$ cat src/rtl/fifo_sched_pkg.sv
// rtl/fifo_sched_pkg.sv - shared types and defaults for the FIFO write/read scheduler
//
// Purpose: scheduler state encoding and default sizing used by fifo_wr_rd_sched
//          and its round-robin arbiter.
// Contents:
//   sched_state_t  S_IDLE / S_WR / S_RD, what happened at the last clock edge
//   DEF_DW         default FIFO data width
//   FIFO_DEPTH     depth of the shared FIFO instance
//   STARVE_MULT    starvation window = STARVE_MULT * N_REQ * MAX_WR_BURST cycles

package fifo_sched_pkg;

    typedef enum logic [1:0] {
        S_IDLE = 2'd0,
        S_WR   = 2'd1,
        S_RD   = 2'd2
    } sched_state_t;

    localparam int DEF_DW      = 4;
    localparam int FIFO_DEPTH  = 16;
    localparam int STARVE_MULT = 2;

endpackage

$ cat src/rtl/fifo_wr_rd_sched_rr_arbiter.sv
// rtl/fifo_wr_rd_sched_rr_arbiter.sv - combinational round-robin arbiter
//
// Purpose: picks the first set request at or above ptr, wrapping to index 0.
// Ports:
//   req     in  N   request vector (already masked by the caller)
//   ptr     in  PW  search start index, always < N
//   gnt     out N   one-hot grant, zero when no request
//   winner  out PW  index of the granted request, zero when no request
//   any     out 1   a grant was issued

module rr_arbiter #(
    parameter int N  = 4,
    parameter int PW = 2
) (
    input  logic [N-1:0]  req,
    input  logic [PW-1:0] ptr,
    output logic [N-1:0]  gnt,
    output logic [PW-1:0] winner,
    output logic          any
);

    // Two passes instead of a modulo index: the first pass only looks at
    // indices >= ptr, the second falls back to the lowest set bit, which is
    // exactly the wrap-around case.
    always_comb begin
        gnt    = '0;
        winner = '0;
        any    = 1'b0;
        for (int i = 0; i < N; i++) begin
            if (!any && req[i] && (i >= int'(ptr))) begin
                any    = 1'b1;
                gnt[i] = 1'b1;
                winner = PW'(i);
            end
        end
        for (int i = 0; i < N; i++) begin
            if (!any && req[i]) begin
                any    = 1'b1;
                gnt[i] = 1'b1;
                winner = PW'(i);
            end
        end
    end

endmodule

$ cat src/rtl/fifo_wr_rd_sched.sv
// rtl/fifo_wr_rd_sched.sv - write/read scheduler for a single-port shared FIFO
//
// Purpose: every cycle decides whether the shared FIFO writes (one of N_REQ
//          round-robin requesters) or reads (drains a word to the consumer).
//          A write-burst limit forces a read slot while rd_req is pending.
// Ports:
//   clk, rst            clock (rising edge), asynchronous active-high reset
//   req[N_REQ]          level write requests, held until granted
//   wdata[N_REQ*DW]     requester data, slice i = wdata[i*DW +: DW]
//   gnt[N_REQ]          one-hot write grant, word written at this edge
//   fifo_en             FIFO en: 1 = write, 0 = read (or idle when empty)
//   fifo_din            FIFO data_in
//   fifo_full/empty     FIFO status
//   fifo_dout           FIFO data_out (registered inside the FIFO)
//   rd_req              consumer wants data, raises read priority only
//   rd_valid, rd_data   read word strobe and data, one cycle after a read edge
// Optional (macro FIFO_SCHED_STATS_EN):
//   wr_cnt, rd_cnt      wrapping counts of write and read edges
//   starve_flag         sticky, a request waited a full starvation window

module fifo_wr_rd_sched
    import fifo_sched_pkg::*;
#(
    parameter int N_REQ        = 4,
    parameter int DW           = DEF_DW,
    parameter int MAX_WR_BURST = 4
) (
    input  logic                clk,
    input  logic                rst,
    input  logic [N_REQ-1:0]    req,
    input  logic [N_REQ*DW-1:0] wdata,
    output logic [N_REQ-1:0]    gnt,
    output logic                fifo_en,
    output logic [DW-1:0]       fifo_din,
    input  logic                fifo_full,
    input  logic                fifo_empty,
    input  logic [DW-1:0]       fifo_dout,
    input  logic                rd_req,
    output logic                rd_valid,
    output logic [DW-1:0]       rd_data
`ifdef FIFO_SCHED_STATS_EN
    ,
    output logic [15:0]         wr_cnt,
    output logic [15:0]         rd_cnt,
    output logic                starve_flag
`endif
);

    localparam int         PW        = (N_REQ > 1) ? $clog2(N_REQ) : 1;
    localparam logic [3:0] BURST_MAX = 4'(MAX_WR_BURST);

    sched_state_t      state;
    sched_state_t      next_state;
    logic [PW-1:0]     rr_ptr;
    logic [PW-1:0]     ptr_next;
    logic [PW-1:0]     winner;
    logic [N_REQ-1:0]  cand;
    logic [N_REQ-1:0]  arb_gnt;
    logic              arb_any;
    logic [3:0]        burst_cnt;
    logic              force_rd;
    logic              rd_fire;
    logic [DW-1:0]     rd_hold;

    // The consumer only gets a guaranteed slot when there is something to read;
    // with an empty FIFO the writers keep going regardless of rd_req.
    assign force_rd = rd_req && !fifo_empty && (burst_cnt == BURST_MAX);

    // Masking with rst keeps gnt/fifo_en low for the whole reset pulse, not
    // just from the next edge.
    assign cand = (rst || fifo_full || force_rd) ? '0 : req;

    rr_arbiter #(
        .N  (N_REQ),
        .PW (PW)
    ) u_arb (
        .req    (cand),
        .ptr    (rr_ptr),
        .gnt    (arb_gnt),
        .winner (winner),
        .any    (arb_any)
    );

    assign ptr_next = (winner == PW'(N_REQ - 1)) ? '0 : winner + PW'(1);

    // Any edge without a write is a read if the FIFO has data, including
    // cycles nobody asked for: the consumer must take every pulse.
    assign rd_fire = !fifo_en && !fifo_empty;

    // FSM: state register
    always_ff @(posedge clk or posedge rst) begin
        if (rst) begin
            state <= S_IDLE;
        end else begin
            state <= next_state;
        end
    end

    // FSM: next state, describing what this edge does
    always_comb begin
        next_state = S_IDLE;
        if (fifo_en) begin
            next_state = S_WR;
        end else if (!fifo_empty) begin
            next_state = S_RD;
        end
    end

    // FSM: outputs toward the FIFO, decided in the same cycle
    always_comb begin
        gnt      = arb_gnt;
        fifo_en  = arb_any;
        fifo_din = '0;
        for (int i = 0; i < N_REQ; i++) begin
            if (arb_gnt[i]) begin
                fifo_din = wdata[i*DW +: DW];
            end
        end
    end

    always_ff @(posedge clk or posedge rst) begin
        if (rst) begin
            rr_ptr    <= '0;
            burst_cnt <= '0;
            rd_valid  <= 1'b0;
            rd_hold   <= '0;
        end else begin
            if (fifo_en) begin
                rr_ptr <= ptr_next;
                if (burst_cnt != BURST_MAX) begin
                    burst_cnt <= burst_cnt + 4'd1;
                end
            end else begin
                burst_cnt <= '0;
            end
            rd_valid <= rd_fire;
            if (rd_valid) begin
                rd_hold <= fifo_dout;
            end
        end
    end

    // fifo_dout is already registered in the FIFO, so it is presented
    // directly while valid and latched afterwards to hold the last word.
    assign rd_data = rd_valid ? fifo_dout : rd_hold;

    // A write at the previous edge always leaves at least one word behind.
    a_wr_not_empty : assert property (@(posedge clk) disable iff (rst)
        (state == S_WR) |-> !fifo_empty);

`ifdef FIFO_SCHED_STATS_EN
    localparam int         STARVE_LIMIT = STARVE_MULT * N_REQ * MAX_WR_BURST;
    localparam logic [7:0] STARVE_LAST  = 8'(STARVE_LIMIT - 1);

    logic [7:0] wait_cnt [N_REQ];

    always_ff @(posedge clk or posedge rst) begin
        if (rst) begin
            wr_cnt      <= '0;
            rd_cnt      <= '0;
            starve_flag <= 1'b0;
            for (int i = 0; i < N_REQ; i++) begin
                wait_cnt[i] <= '0;
            end
        end else begin
            if (fifo_en) begin
                wr_cnt <= wr_cnt + 16'd1;
            end
            if (rd_fire) begin
                rd_cnt <= rd_cnt + 16'd1;
            end
            for (int i = 0; i < N_REQ; i++) begin
                if (req[i] && !gnt[i]) begin
                    if (wait_cnt[i] != STARVE_LAST) begin
                        wait_cnt[i] <= wait_cnt[i] + 8'd1;
                    end else begin
                        starve_flag <= 1'b1;
                    end
                end else begin
                    wait_cnt[i] <= '0;
                end
            end
        end
    end
`endif

endmodule

$ cat config.mk
export PLATFORM = ihp-sg13g2
export DESIGN_NAME = fifo_wr_rd_sched
export DESIGN_NICKNAME = d
export VERILOG_FILES = /design/src/rtl/fifo_sched_pkg.sv /design/src/rtl/fifo_wr_rd_sched_rr_arbiter.sv /design/src/rtl/fifo_wr_rd_sched.sv
export SDC_FILE = /design/constraint.sdc
export NUM_CORES = 1
export LEC_CHECK = 0
export ABC_AREA = 0
export BUFFER_PORTS_ARGS = -buffer_cell sg13g2_buf_2
export CORE_AREA = 24 24 87 90
export DETAILED_ROUTE_END_ITERATION = 8
export DIE_AREA = 0 0 111 114
export SLEW_MARGIN = 20
export SYNTH_ARGS = -nofsm -noshare
export SYNTH_HDL_FRONTEND = slang
export SYNTH_SLANG_ARGS = --single-unit
$ cat constraint.sdc
create_clock -name clk -period 2.4 [get_ports clk]
set_input_delay 0.6 -clock clk [delete_from_list [all_inputs] [get_ports clk]]
set_output_delay 0.6 -clock clk [all_outputs]
set_load 0.1 [all_outputs]
=== Word level (Yosys, flattened, before mapping) ===
Index checks and enable logic that the tools add are counted.

* Register bits after elaboration: 11
* Input bits: 29
* Output and inout port bits: 14
* Logic and storage cells: 68

* $add $sub $neg: 2
* $lt $le $gt $ge: 3
* Eq/ne operators: 4
* Multiplexer cells: 31
* Reductions and logical operators: 24

{| class="wikitable"
|+ Operators with widths
! operator !! number
|-
| $mux 4 || 8
|-
| $mux 1 || 16
|-
| $mux 2 || 7
|-
| $logic_and 1x1->1 || 13
|-
| $logic_not 1->1 || 9
|-
| $add 4x1->4 const B || 1
|-
| $eq 4x3->1 const B || 1
|-
| $ge 1x2->1 const A || 2
|-
| $ne 4x3->1 const B || 1
|-
| $add 2x1->2 const B || 1
|-
| $eq 2x2->1 const B || 1
|-
| $ge 2x2->1 const A || 1
|-
| $logic_or 1x1->1 || 2
|-
| $ne 2x1->1 const B || 1
|}

=== Logic depth before layout (Yosys ltp) ===
Gate-level depths: netlist (run 1).

* Word-level depth: 32
* Depth in mapped cells: 7
* Mapped depth without buffers: 5

=== By module ===
A second synthesis (run 1) with hierarchy kept.

* Cells, all modules: 105
* Area total of the unflattened synthesis: 1455.1 um^2

{| class="wikitable"
|+ By module, submodules not included
! module !! times used !! cells each !! area each (um^2) !! sequential area each (um^2)
|-
| fifo_wr_rd_sched || 1 || 68 || 1106.8 || 538.9
|-
| rr_arbiter || 1 || 37 || 348.4 || 0.0
|}

=== Worst setup path before layout (run 1) ===
No wires, ideal clock.

* Path kind: input to output
* Start point: input port req[0]
* End point: output port fifo_din[0]
* Arrival: 2.501 ns
* Data required time: 1.800 ns
* Path slack: -0.701 ns
* Cell stages on the path: 6
* Path buffers: 1
* Cells stage by stage: buf_8 nor2_1 o21ai_1 a221oi_1 nand2_1 nand4_1

* Elaborated cells on any way between the ends: 36
* Those cells by class: mux (19); reduce/logical (17)

{| class="wikitable"
|+ RTL lines
! what !! RTL line !! RTL
|-
| start, declared || fifo_wr_rd_sched.sv:30 || <nowiki>input logic [N_REQ-1:0] req,</nowiki>
|-
| $mux 4 (*) || fifo_wr_rd_sched.sv:71 || <nowiki>assign cand = (rst || fifo_full || force_rd) ? '0 : req;</nowiki>
|-
| $logic_and 1x1->1 || fifo_wr_rd_sched_rr_arbiter.sv:30 || <nowiki>if (!any && req[i] && (i >= int'(ptr))) begin</nowiki>
|-
| $mux 1 || fifo_wr_rd_sched_rr_arbiter.sv:30 ||
|-
| $logic_not 1->1 || fifo_wr_rd_sched_rr_arbiter.sv:30 ||
|-
| $logic_and 1x1->1 (2 in series) || fifo_wr_rd_sched_rr_arbiter.sv:30 ||
|-
| $mux 1 || fifo_wr_rd_sched_rr_arbiter.sv:30 ||
|-
| $logic_not 1->1 || fifo_wr_rd_sched_rr_arbiter.sv:30 ||
|-
| $logic_and 1x1->1 (2 in series) || fifo_wr_rd_sched_rr_arbiter.sv:30 ||
|-
| [7 not listed] || n/a ||
|-
| $logic_not 1->1 || fifo_wr_rd_sched_rr_arbiter.sv:37 || <nowiki>if (!any && req[i]) begin</nowiki>
|-
| $logic_and 1x1->1 || fifo_wr_rd_sched_rr_arbiter.sv:37 ||
|-
| $mux 1 || fifo_wr_rd_sched_rr_arbiter.sv:37 ||
|-
| $logic_not 1->1 || fifo_wr_rd_sched_rr_arbiter.sv:37 ||
|-
| $logic_and 1x1->1 || fifo_wr_rd_sched_rr_arbiter.sv:37 ||
|-
| $mux 1 (*) || fifo_wr_rd_sched_rr_arbiter.sv:37 ||
|-
| named net gnt[2] || fifo_wr_rd_sched.sv:32 || <nowiki>output logic [N_REQ-1:0] gnt,</nowiki>
|-
| $mux 4 (*) (2 in series) || fifo_wr_rd_sched.sv:115 || <nowiki>if (arb_gnt[i]) begin</nowiki>
|-
| end, declared || fifo_wr_rd_sched.sv:34 || <nowiki>output logic [DW-1:0] fifo_din,</nowiki>
|}

The timed path passes the listed nets; every way through them passes the cells marked *.

=== Worst setup path in the final report (run 1) ===
* Start point: input port req[0]
* End point: output port fifo_din[2]

* Cells in the longest elaborated chain, start to end: 27
* Elaborated cells on any way between the ends: 36
* Those cells by class: mux (19); reduce/logical (17)

{| class="wikitable"
|+ RTL lines
! what !! RTL line
|-
| $mux 4 (*) || fifo_wr_rd_sched.sv:71
|-
| $logic_and 1x1->1 || fifo_wr_rd_sched_rr_arbiter.sv:30
|-
| $mux 1 || fifo_wr_rd_sched_rr_arbiter.sv:30
|-
| $logic_not 1->1 || fifo_wr_rd_sched_rr_arbiter.sv:30
|-
| $logic_and 1x1->1 (2 in series) || fifo_wr_rd_sched_rr_arbiter.sv:30
|-
| $mux 1 || fifo_wr_rd_sched_rr_arbiter.sv:30
|-
| $logic_not 1->1 || fifo_wr_rd_sched_rr_arbiter.sv:30
|-
| $logic_and 1x1->1 (2 in series) || fifo_wr_rd_sched_rr_arbiter.sv:30
|-
| [9 not listed] || n/a
|-
| $mux 1 || fifo_wr_rd_sched_rr_arbiter.sv:37
|-
| $logic_not 1->1 || fifo_wr_rd_sched_rr_arbiter.sv:37
|-
| $logic_and 1x1->1 || fifo_wr_rd_sched_rr_arbiter.sv:37
|-
| $mux 1 || fifo_wr_rd_sched_rr_arbiter.sv:37
|-
| $logic_not 1->1 || fifo_wr_rd_sched_rr_arbiter.sv:37
|-
| $logic_and 1x1->1 || fifo_wr_rd_sched_rr_arbiter.sv:37
|-
| $mux 1 || fifo_wr_rd_sched_rr_arbiter.sv:37
|-
| $mux 4 (*) || fifo_wr_rd_sched.sv:115
|}

Mark *: on every way between the ends. The rest lies on a longest branch, timed or not.

==> results.tsv, run 1 <==
stage	metric	value	unit
outcome	status	complete, no violations	
setup_path	r2r_start	burst_cnt[0]	
die	taps	0	
die	die-area	12700	µm²
setup_path	max_stage_delay	0.22	ns
clocking	ctsRootBufferMaster	buf_2	
sta	timing.slew.headroom	0.870	
placement	portBuffers	42	
die	ios	43	
clocking	cts_resized	0	
setup_path	required	1.80	ns
synthesis	ys_ff_latch	11	
setup_path	critPathKind	input port to primary output	
power_and_ir_drop	power-per-cell-area	287	nW/µm²
route	postRouteAntennaNets	0	
setup_path	end_kind	primary output	
clocking	htreeDepth	1	
job	drv_cap	0	
power_and_ir_drop	p_leak	0.134	µW
die	chipWidth	111	µm
grt	grt_pass1_wl	5630	µm
worst_hold_path	min_from	rd_hold[1]	
route	drt_wl_total	3690	µm
route	drt_first_pass_iters	4	
placement	dp.final_hpwl	3230	µm
clocking	clk_path_buf_depth	2	
synthesis	ys.flop_type	dfrbpq_1	
synthesis	seq_area_frac_synth	0.401	
final_layout	num_antenna_cells	0	
setup_path	cp_cell_sequence	buf_2 -> buf_1 -> nor2_2 -> o21ai_1 -> a221oi_1 -> buf_1 -> nand2_1 -> nand4_1 -> buf_2	
route	via_per_inst	5.61	
route	avgRoutedWirePerCell	26.2	µm
sta	hold_ws	0.332	ns
setup_path	crit_slowest_cell	buf_2	
grt	grt_max_degree	9	
final_layout	final_cells	141	
placement	post_dp_cell_area	1750	µm²
final_layout	ff_latch_area	539	µm²
setup_path	critical_path.startpoint_type	input port	
sta	setup_viol	0	
synthesis	synth_area_leaders	dfrbpq_1 (40%), nand4_1 (14%), mux2_1 (5.4%)	
worst_hold_path	hp-class	flip-flop to flip-flop	
grt	grt_pass1_vias	843	
die	rows	16	
sta	worst_slew_pin_slew	0.325	ns
sta	drv_fanout	0	
route	drc_errors	0	
synthesis	yosysTopAreaCell	dfrbpq_1	
power_and_ir_drop	vdd_drop_max	1430	µV
clocking	cts_sinks	11	
synthesis	syn_area	1340	µm²
clocking	cts_tree	built	
grt	grt_usage	0.0408	
synthesis	ys_warn_count	1	
sta	period_minus_slack	2.21	ns
sta	post-route-period-util	0.920	
synthesis	synth_common_cells	nand4_1 (17), dfrbpq_1 (11), nor2_1 (9), nand2_1 (8)	
synthesis	synth_top_area_frac	0.401	
route	drtIter0Drc	68	
final_layout	nets	171	
final_layout	n_fill_cell	245	
synthesis	yosysUniqueCellTypes	26	
synthesis	avgSynthCellArea	14.6	µm²
sta	hold_viol	0	
grt	overflow	0	
setup_path	r2r_end	rr_ptr[0]	
power_and_ir_drop	power	512	µW
sta	timing.fmax	0.453	GHz
die	coreArea	3800	µm²
clocking	holdBufCountCts	0	
clocking	insertion_delay	0.16	ns
final_layout	drive_gt1_frac	0.333	
setup_path	r2r_cells	7	
route	via_count	791	
synthesis	synth_most_common_cell	nand4_1	
synthesis	synth_nets	121	
final_layout	multi_input_area	708	µm²
sta	drv_slew	0	
synthesis	netlist_instances	92	
clocking	numCtsBuffers	3	
placement	gp_congestion	0.540	
worst_hold_path	hold_depth	1	
setup_path	crit_arrival	1.61	ns
sta	finalClockSkew	0.00320	ns
clocking	clkTransAtPathRegs	0.06	ns
final_layout	area_delta_synth_final	32.8	%
die	die_h	114	µm
setup_path	startpoint	req[0]	
worst_hold_path	whs_endpoint	rd_hold[1]	
placement	dp_cells	137	
setup_path	r2r_slack	1.16	ns
final_layout	final_area	1790	µm²
sta	rsz0062_at_grt	false	
grt	antenna_found_initial	0	
die	start_util	0.354	
setup_path	crit_fanout	6	
clocking	cts_setup_buffers	0	
placed cells by master (no fill, tap or decap), types with 2 or more instances in the layout:
cell,n
and2_1,4
nand4_1,17
o21ai_1,7
a21oi_1,2
xnor2_1,2
nor2_1,8
dfrbpq_1,11
nand2_1,8
buf_1,8
or2_1,2
nand3_1,2
inv_1,8
nor3_1,2
a221oi_1,2
buf_8,2
nor2_2,2
mux2_1,4
buf_2,43
logic make-up (layout without fill, tap and decap cells):
kind of cell	after synthesis	count (layout)	synth area share
AOI/OAI and AO/OA	13	13	0.0998
DFF	11	11	0.401
and+or+nand+nor	49	49	0.337
muxes	4	4	0.0540
buffers and inverters	12	61	0.0756
xor gates and xnor gates	3	3	0.0324
state kept, by name (all words and copies together), names as in the netlist:
register	flops
rr_ptr	2
rd_hold	4
rd_valid	1
burst_cnt	4
worst max path at each step:
stage / to
2_1_floorplan: fifo_din[0]
3_3_place_gp: fifo_din[3]
3_5_place_dp: fifo_din[2]
4_1_cts: fifo_din[2]
5_1_grt: fifo_din[2]
6_report: fifo_din[2]
metal layers:
layer / part of all wire / GRT usage / routed length (µm) / vias up
Metal5: 0 / 0 / 0 / -
Metal3: 0.47 / 0.0648 / 1750 / 2
Metal4: 0.00081 / 0 / 3 / 0
Metal2: 0.53 / 0.104 / 1940 / 354
Metal1: - / - / - / 435
through the flow:
step                worst slack (ns)  TNS (ns)   util
floorplan                     -0.646     -2.66      -
global placement               0.212         0  0.461
detailed placement             0.195         0  0.461
CTS                            0.194         0  0.469
global route                   0.105         0  0.469
finish                         0.193         0  0.469
area by class of cell:
type                            count  share of cell area
Multi-Input combinational cell     69               0.396
Sequential cell                    11               0.302
Timing Repair Buffer               50               0.262
Inverter                            7              0.0213
Clock buffer                        3              0.0152
Clock inverter                      1             0.00305
power breakdown:
group	internal, µW	switching, µW
Combinational	52.8	123
Sequential	268	7.58
Clock	26.1	34.3
Total	347	165
critical path: cells and delay by family:
family / cells / cell delay, ns
AND/OR/NAND/NOR: 3 / 0.21
buffers and inverters: 4 / 0.59
AO/OA/AOI/OAI: 2 / 0.21
No activity file was read; power rests on OpenSTA's default activity.
==> run 2, diff against run 1 <==
--- a/config.mk
+++ b/config.mk
@@ -7,3 +7,3 @@
 export LEC_CHECK = 0
-export ABC_AREA = 0
+export ABC_AREA = 1
 export BUFFER_PORTS_ARGS = -buffer_cell sg13g2_buf_2
==> constraint.sdc (replaced) <==
create_clock -name clk -period 2.4 [get_ports clk]
set_input_delay 0.24 -clock clk [delete_from_list [all_inputs] [get_ports clk]]
set_output_delay 0.24 -clock clk [all_outputs]
set_load 0.1 [all_outputs]
==> run 2 against run 1 <==
Net effect:
- combinational power up 41%
- fmax rose by 22%
- global-route usage decreased by 0.066 points
- largest cell class unchanged
- largest power group unchanged
==> results.tsv, run 2 <==
stage	metric	value	unit	change
sta	timing.fmax	0.555	GHz	+22%
final_layout	mostFrequentLayoutCells	buf_2 (45), nand2_1 (30), inv_1 (14), nor2_1 (11), dfrbpq_1 (11)		
synthesis	avgSynthCellArea	12.8	µm²	-13%
grt	antenna_found_initial	0		unchanged
synthesis	yosysUniqueCellTypes	15		-42%
sta	rsz0062_at_grt	false		
route	drt_wl_total	3520	µm	-4.7%
synthesis	seq_area_frac_synth	0.414		+0.0134
final_layout	reg.largest.list	burst_cnt (4), rd_hold (4), rr_ptr (2)		
synthesis	synth_most_common_cell	nand2_1		
placement	gp_congestion	0.577		+6.9%
setup_path	critical_path.startpoint_type	flip-flop		
sta	drv_slew	0		unchanged
synthesis	synth_nets	131		+8.3%
synthesis	synth_area_leaders	dfrbpq_1 (41%), nand2_1 (17%), nand3_1 (7.0%)		
worst_hold_path	hp-class	input port to flip-flop		
die	taps	0		unchanged
power_and_ir_drop	p_leak	0.136	µW	+1.6%
setup_path	end_kind	primary output		
final_layout	area_delta_synth_final	32.4	%	
die	rows	16		unchanged
final_layout	drive_gt1_frac	0.356		+0.0224
route	wl_metal2	1650	µm	-15%
placement	portBuffers	42		unchanged
route	drc_errors	0		unchanged
clocking	insertion_delay	0.16	ns	about the same
final_layout	ff_latch_area	539	µm²	unchanged
sta	setup_viol	0		unchanged
grt	grt_pass1_vias	819		-2.8%
sta	timing.slew.headroom	0.905		+0.0350
placement	dp.final_hpwl	3160	µm	-2.4%
sta	fin_setup_tns	0	ns	unchanged
job	drv_cap	0		unchanged
clocking	ctsRootBufferMaster	buf_2		
clocking	cts_resized	0		unchanged
grt	overflow	0		unchanged
sta	worst_slew_pin_slew	0.238	ns	-0.0876 ns
setup_path	required	2.16	ns	+0.36 ns
sta	hold_ws	0.195	ns	-0.136 ns
clocking	htreeDepth	1		unchanged
sta	finalClockSkew	0.00171	ns	-0.00149 ns
clocking	numCtsBuffers	3		unchanged
final_layout	multi_input_area	677	µm²	-4.4%
synthesis	yosysTopAreaCell	dfrbpq_1		
die	chipWidth	111	µm	unchanged
power_and_ir_drop	vdd_drop_max	1050	µV	-27%
sta	post-route-period-util	0.751		-0.168
sta	period_minus_slack	1.80	ns	-0.404 ns
worst_hold_path	hold_depth	2		+1
synthesis	ys_warn_count	1		unchanged
final_layout	final_util	0.453		-0.0167
final_layout	num_antenna_cells	0		unchanged
route	drtIter0Drc	55		-19%
route	postRouteAntennaNets	0		unchanged
setup_path	r2r_cells	10		+3
die	ios	43		unchanged
synthesis	ys_ff_latch	11		unchanged
synthesis	syn_area	1300	µm²	-3.2%
route	avgRoutedWirePerCell	23.6	µm	-9.8%
synthesis	synth_common_cells	nand2_1 (30), inv_1 (13), dfrbpq_1 (11), nor2_1 (11), nand3_1 (10)		
route	via_count	785		-0.76%
clocking	cts_tree	built		
setup_path	cp_cell_sequence	nor2_2 -> nand3_1 -> nand4_1 -> nand2_2 -> nor2b_2 -> nand4_1 -> nand2_1 -> nand3_1 -> nand2_1 -> buf_2		
final_layout	nets	179		+4.7%
clocking	clkTransAtPathRegs	0.06	ns	about the same
setup_path	crit_fanout	5		-1
outcome	status	complete, no violations		
route	metal4_length	84	µm	+2700%
clocking	cts_setup_buffers	0		unchanged
sta	drv_fanout	0		unchanged
setup_path	crit_arrival	1.56	ns	-0.05 ns
setup_path	critPathKind	flip-flop to primary output		
die	die_h	114	µm	unchanged
die	die-area	12700	µm²	unchanged
synthesis	ys.flop_type	dfrbpq_1		
die	coreArea	3800	µm²	unchanged
synthesis	netlist_instances	102		+11%
clocking	cts_sinks	11		unchanged
final_layout	n_fill_cell	249		+1.6%
setup_path	crit_slowest_cell	buf_2		
route	drt_first_pass_iters	4		unchanged
grt	grt_usage	0.0402		-0.000657
clocking	holdBufCountCts	0		unchanged
setup_path	max_stage_delay	0.22	ns	about the same
sta	hold_viol	0		unchanged
grt	grt_pass1_wl	5430	µm	-3.6%
grt	grt_max_degree	8		-1
route	via_per_inst	5.27		-6.1%
synthesis	synth_top_area_frac	0.414		+0.0134
die	start_util	0.342		-0.0115
clocking	clk_path_buf_depth	2		unchanged
power_and_ir_drop	power-per-cell-area	366	nW/µm²	+28%
route	wl_metal3	1790	µm	+2.4%
final_layout	final_common_cell	buf_2		
==> run 2: metrics by stage <==
step / setup WS, ns / std cells / total power, µW / cell area (µm²)
2_1_floorplan: 0.291 / 102 / 512 / 1300
3_3_place_gp: 0.726 / 145 / 570 / 1690
3_5_place_dp: 0.685 / 145 / 576 / 1690
4_1_cts: 0.575 / 149 / 637 / 1720
5_1_grt: 0.392 / 149 / 662 / 1720
6_report: 0.597 / 149 / 630 / 1720
==> run 2: cell type report <==
cell class,instances,share of cell area
flip-flops and latches,11,0.313
multi-input cells,76,0.393
repair buffers,43,0.226
clock buffers,3,0.0158
clock inverters,1,0.00316
inverters,15,0.0495
==> run 2: power breakdown <==
| group | total, µW | internal [µW] | switching, µW |
|---|---|---|---|
| logic | 248 | 66.1 | 182 |
| clock network | 61.7 | 26.2 | 35.4 |
| registers | 320 | 303 | 17.6 |
==> run 2: worst max-delay path: cells and delay by family (launching register included) <==
kind	cells	cell delay [ns]
simple gates	9	0.98
flops	1	0.21
buf+inv	1	0.22
==> run 2: worst paths after layout <==
kind,slack (ns),to,start
setup / recovery,0.60,fifo_din[1],burst_cnt[0]
hold / removal,0.20,rd_valid,fifo_empty
setup reg to reg,1.06,rr_ptr[0],burst_cnt[0]
hold reg to reg,0.30,burst_cnt[0],burst_cnt[0]
max in group asynchronous,1.77,rr_ptr[0],rst
min in group asynchronous,0.43,rd_valid,rst
==> run 2: cells by family after synthesis <==
| family | share of synthesized area |
|---|---|
| simple gates | 0.453 |
| buf+inv | 0.0656 |
| flops | 0.414 |
| mux | 0.0558 |
| xor+xnor | 0.0112 |
==> run 2: per-layer routing <==
| layer | up-vias | share of wire | track usage |
|---|---|---|---|
| Metal5 | - | 0 | 0 |
| Metal4 | 0 | 0.024 | 0 |
| Metal3 | 14 | 0.51 | 0.0685 |
| Metal2 | 349 | 0.47 | 0.0956 |
| Metal1 | 422 | - | - |
